File: config.mk
export PLATFORM = ihp-sg13g2
export DESIGN_NAME = sipo_deframer
export DESIGN_NICKNAME = d
export VERILOG_FILES = /design/src/rtl/sipo_deframer.sv
export SDC_FILE = /design/constraint.sdc
export NUM_CORES = 1
export LEC_CHECK = 0
export BUFFER_PORTS_ARGS = -buffer_cell sg13g2_buf_2
export CORE_AREA = 18 18 81 84
export DETAILED_ROUTE_END_ITERATION = 7
export DIE_AREA = 0 0 99 102
export PLACE_DENSITY = 0.43
export SETUP_SLACK_MARGIN = 0.5
export SLEW_MARGIN = 15
export SYNTH_ARGS = -nofsm -noshare
export SYNTH_HDL_FRONTEND = slang
export SYNTH_SLANG_ARGS = --single-unit
File: constraint.sdc
create_clock -name clk -period 1.1 [get_ports clk]
set_input_delay 0.22 -clock clk [delete_from_list [all_inputs] [get_ports clk]]
set_output_delay 0.22 -clock clk [all_outputs]
set_load 0.1 [all_outputs]
File: src/rtl/sipo_deframer.sv
// Serial-in/parallel-out deframer: rebuilds LSB-first words from a PISO stream
// and hands them off via valid/ready. Define SIPO_DEFRAMER_PARITY_EN for a trailing even-parity bit.
module sipo_deframer #(
    parameter int n = 4
) (
    input  logic         clk,
    input  logic         reset_n,
    input  logic         en,
    input  logic         start,
    input  logic         SI,
    output logic [n-1:0] Q,
    output logic         valid,
    input  logic         ready,
    output logic         overrun,
`ifdef SIPO_DEFRAMER_PARITY_EN
    output logic         par_err,
`endif
    input  logic         clr_ovr
);

    localparam int unsigned CW = $clog2(n + 1);
`ifdef SIPO_DEFRAMER_PARITY_EN
    localparam int unsigned FRAME = n + 1;
`else
    localparam int unsigned FRAME = n;
`endif
    localparam logic [CW-1:0] LAST = CW'(FRAME - 1);

    typedef enum logic {
        IDLE,
        SHIFT
    } state_t;

    state_t         state, state_nx;
    logic [n-1:0]   sh, sh_nx;
    logic [CW-1:0]  cnt, cnt_nx;
    logic [n-1:0]   q_nx;
    logic           valid_nx, ovr_nx;
    logic           complete;
    logic [n-1:0]   word;
`ifdef SIPO_DEFRAMER_PARITY_EN
    logic           perr, perr_nx;
`else
    // sh[0] is shifted out by the completing bit, so it is never observed here
    logic           unused_lsb;
    assign unused_lsb = sh[0];
`endif

    always_comb begin
        state_nx = state;
        sh_nx    = sh;
        cnt_nx   = cnt;
        q_nx     = Q;
        valid_nx = valid;
        ovr_nx   = overrun;
        complete = 1'b0;
`ifdef SIPO_DEFRAMER_PARITY_EN
        word     = sh;
        perr     = ^{sh, SI};
        perr_nx  = par_err;
`else
        word     = {SI, sh[n-1:1]};
`endif

        case (state)
            IDLE: begin
                if (en && start) begin
                    sh_nx    = {SI, {(n-1){1'b0}}};
                    cnt_nx   = CW'(1);
                    state_nx = SHIFT;
                end
            end
            SHIFT: begin
                if (en) begin
                    if (start) begin
                        sh_nx  = {SI, {(n-1){1'b0}}};
                        cnt_nx = CW'(1);
                    end else if (cnt == LAST) begin
                        complete = 1'b1;
                        cnt_nx   = '0;
                        state_nx = IDLE;
                    end else begin
                        sh_nx  = {SI, sh[n-1:1]};
                        cnt_nx = cnt + 1'b1;
                    end
                end
            end
            default: state_nx = IDLE;
        endcase

        // A completing word may replace Q in the same edge the old one is taken
        if (clr_ovr) ovr_nx = 1'b0;
        if (complete) begin
            if (!valid || ready) begin
                q_nx     = word;
                valid_nx = 1'b1;
`ifdef SIPO_DEFRAMER_PARITY_EN
                perr_nx  = perr;
`endif
            end else begin
                ovr_nx = 1'b1;
            end
        end else if (valid && ready) begin
            valid_nx = 1'b0;
        end
    end

    always_ff @(posedge clk or negedge reset_n) begin
        if (!reset_n) begin
            state   <= IDLE;
            sh      <= '0;
            cnt     <= '0;
            Q       <= '0;
            valid   <= 1'b0;
            overrun <= 1'b0;
`ifdef SIPO_DEFRAMER_PARITY_EN
            par_err <= 1'b0;
`endif
        end else begin
            state   <= state_nx;
            sh      <= sh_nx;
            cnt     <= cnt_nx;
            Q       <= q_nx;
            valid   <= valid_nx;
            overrun <= ovr_nx;
`ifdef SIPO_DEFRAMER_PARITY_EN
            par_err <= perr_nx;
`endif
        end
    end

endmodule

==> results.tsv <==
metric	value	unit
Clock H-tree levels	1	
post-synthesis area per instance	20.4	sq um
max-slew violations	0	
library cells used by synthesis	18	
most frequent cells after synthesis	13 x sg13g2_dfrbpq_1, 8 x sg13g2_mux2_1, 5 x sg13g2_inv_1	
path category of the worst min-delay check	in2reg	
type of element capturing the critical path	flip-flop	
Static Leakage	0.168	uW
highest cell delay on the worst timing path	0.21	ns
top-area cell type share of the netlist area	59.9	%
arrival time of the worst setup path	0.90	ns
Critical Path, Cell by Cell	and2_2, a221oi_1, buf_2, mux2_1	
post-route core utilization	35.9	%
number of hold buffers added after CTS	0	
Worst Reg2Reg Path Length in Cells	4	
Metal2 Wirelength	963	microns
final wirelength	1790	microns
initial core utilization	26.5	%
minimum setup slack among reg-to-reg paths	0.26	ns
total stage count of the critical path	4	
critical path peak fanout	3	
transition time at the pin with the least slew margin	0.119	ns
Critical-path top delay cell	sg13g2_dfrbpq_2	
die extent in y	102	microns
antenna violations before repair	0	
part of the cycle the worst path needs	76.2	%
overall overflow remaining after global route	0	
number of max-fanout violations in the final report	0	
layout-stage area growth over the synthesis result	35.5	%
end of the worst register-to-register path	sh[2]$_DFFE_PN0P_	
endpoint of the worst setup timing path	sh[2]$_DFFE_PN0P_	
DRC viols	0	
status	finished, final reports clean	
power density over the cells	1320	nW/um^2
first-pass iteration count of the detailed router	4	
type of the worst setup path	reg2reg	
Area contributors post-synth	sg13g2_dfrbpq_1 60%, sg13g2_mux2_1 14%, sg13g2_inv_1 2.6%	
Starting DRT DRC Count	26	
final-stage net count	89	
total power of the final layout	1900	uW
HPWL Detailed	1270	microns
number of fill cells	271	
first-pass GRT wire length	3070	microns
IR Drop Worst-Case VDD	3.61	mV
site row count	17	
synthesized instance count	52	
number of inserted diodes	0	
clock latency on the worst-skew pair	0.18	ns
GP Congestion	0.459	
number of vias in the routed layout	454	
clock transition at the register clock pins on the worst setup and hold paths after CTS	0.09	ns
cell taking the most area after synthesis	sg13g2_dfrbpq_1	
final hold violation count	0	
warning count from the yosys run	1	
Num Clock Sinks	13	
launch point of the worst path	cnt[0]$_DFFE_PN0P_	
crit start category	flip-flop	
sequential cell area fraction in the yosys report	59.9	%
cell family contributing the most delay on the critical path	flip-flops	
cell with the most instances after synthesis	sg13g2_dfrbpq_1	
vias in the first global route	495	
die area	10100	sq um
Port Buffers	12	
Post-synth top flop	sg13g2_dfrbpq_1	
top-level I/O count	13	
buffering stage count on the worst path with inverters included	1	
WHS	0.219	ns
DR top layer	Metal4	
Horiz. Die Dim	99	microns
sum of negative setup slack	0	ns
DR vias/cell	5.60	
required time at the worst-slack endpoint	1.16	ns
n_taps	0	
share of post-route cells with drive strength above 1	43.2	%
number of register bits inferred by synthesis	13	
placed standard-cell area	1190	sq um
wire length on Metal4	45	microns
number of buffers added by the clock tree synthesis step	3	
Mapped Area	1060	sq um
Root Buffer Master	sg13g2_buf_2	
fmax	1190	MHz
Post-Syn Nets	59	
CTS tree	built	
GRT Resource Usage Total	2.86	%
reg-to-reg critical path startpoint	cnt[0]$_DFFE_PN0P_	
buffers from clock root to sink, at most	2	
final std cell area, no fill	1440	sq um
largest net degree at the start of global routing	9	
WL/cell	22.1	microns
Detail Route Metal3 WL	779	microns
max-cap violation count	0	
unrepaired setup endpoints after global routing	true	
normalized max-slew margin	95.3	%
placeable core region	4010	sq um
final critical delay including setup and external delays	0.838	ns
number of routed nets with antenna violations	0	
count of final setup violators	0	
Fin Clk Skew	0.0141	ns
## sequential cells by signal, summed over array words and instances (netlist names)
signal and count:
cnt 3, valid 1, Q 4, overrun 1, state 1, sh 3
## cells by family (layout without fill, tap and decap cells)
kind of cell    count (synthesis)  count (layout)  share of synthesized area [%]
compound gates                  8               8                           7.85
buf+inv                         6              35                           3.41
flops                          13              13                           59.9
mux                             8               8                           13.7
simple gates                   17              17                           15.2
## area by class of cell
class	count	area [sq um]	share of cell area, %
sequential	13	653	45.3
multi-input combinational	33	397	27.6
timing repair buffer	26	330	22.9
clock buffer	3	27.2	1.89
inverter	5	27.2	1.89
clock inverter	1	5.44	0.378
## how the worst min path moves through the flow
stage | slack [ns] | endpoint | depth (start not counted) | startpoint
3_3_place_gp | 0.29 | overrun$_DFF_PN0_ | 2 | overrun$_DFF_PN0_
2_1_floorplan | 0.28 | cnt[2]$_DFFE_PN0P_ | 1 | cnt[2]$_DFFE_PN0P_
4_1_cts | 0.22 | cnt[1]$_DFFE_PN0P_ | 2 | start
6_report | 0.22 | cnt[1]$_DFFE_PN0P_ | 2 | start
5_1_grt | 0.21 | Q[3]$_DFFE_PN0P_ | 2 | SI
3_5_place_dp | 0.29 | overrun$_DFF_PN0_ | 2 | overrun$_DFF_PN0_
## placed cells by master, fill, tap and decap left out, types with 3 or more instances in the layout
cell,Yosys,final
sg13g2_buf_8,0,5
sg13g2_buf_1,0,8
sg13g2_inv_1,5,6
sg13g2_nand2_1,3,3
sg13g2_mux2_1,8,8
sg13g2_dfrbpq_2,0,9
sg13g2_buf_2,1,15
sg13g2_dfrbpq_1,13,4
sg13g2_nand2b_1,3,3
sg13g2_o21ai_1,3,3
sg13g2_nand3_1,3,3
## metrics by stage
step | setup slack (ns) | cells
floorplan | 0.202 | 52
global placement | 0.0630 | 64
detailed placement | 0.0649 | 64
CTS | 0.276 | 80
global route | 0.213 | 81
finish | 0.262 | 81
## routing by layer
layer | global-route usage [%] | vias to the layer above
Metal3 | 4.12 | 7
Metal2 | 7.66 | 203
Metal1 | - | 244
Metal4 | 0 | 0
Metal5 | 0 | -
## power breakdown
part	switching [uW]	total [uW]	internal, uW
clock	101	159	57.8
sequential	69.7	942	873
combinational	408	801	393
total	579	1900	1320
## timing repair
| action | in CTS | in global routing |
|---|---|---|
| resized for setup | 17 | 3 |
| setup endpoints to repair | 18 | 19 |
| pin swaps | 5 | 2 |
| cloned | 0 | 0 |
| setup buffers | 12 | 1 |
No activity file was read; power rests on OpenSTA's default activity.
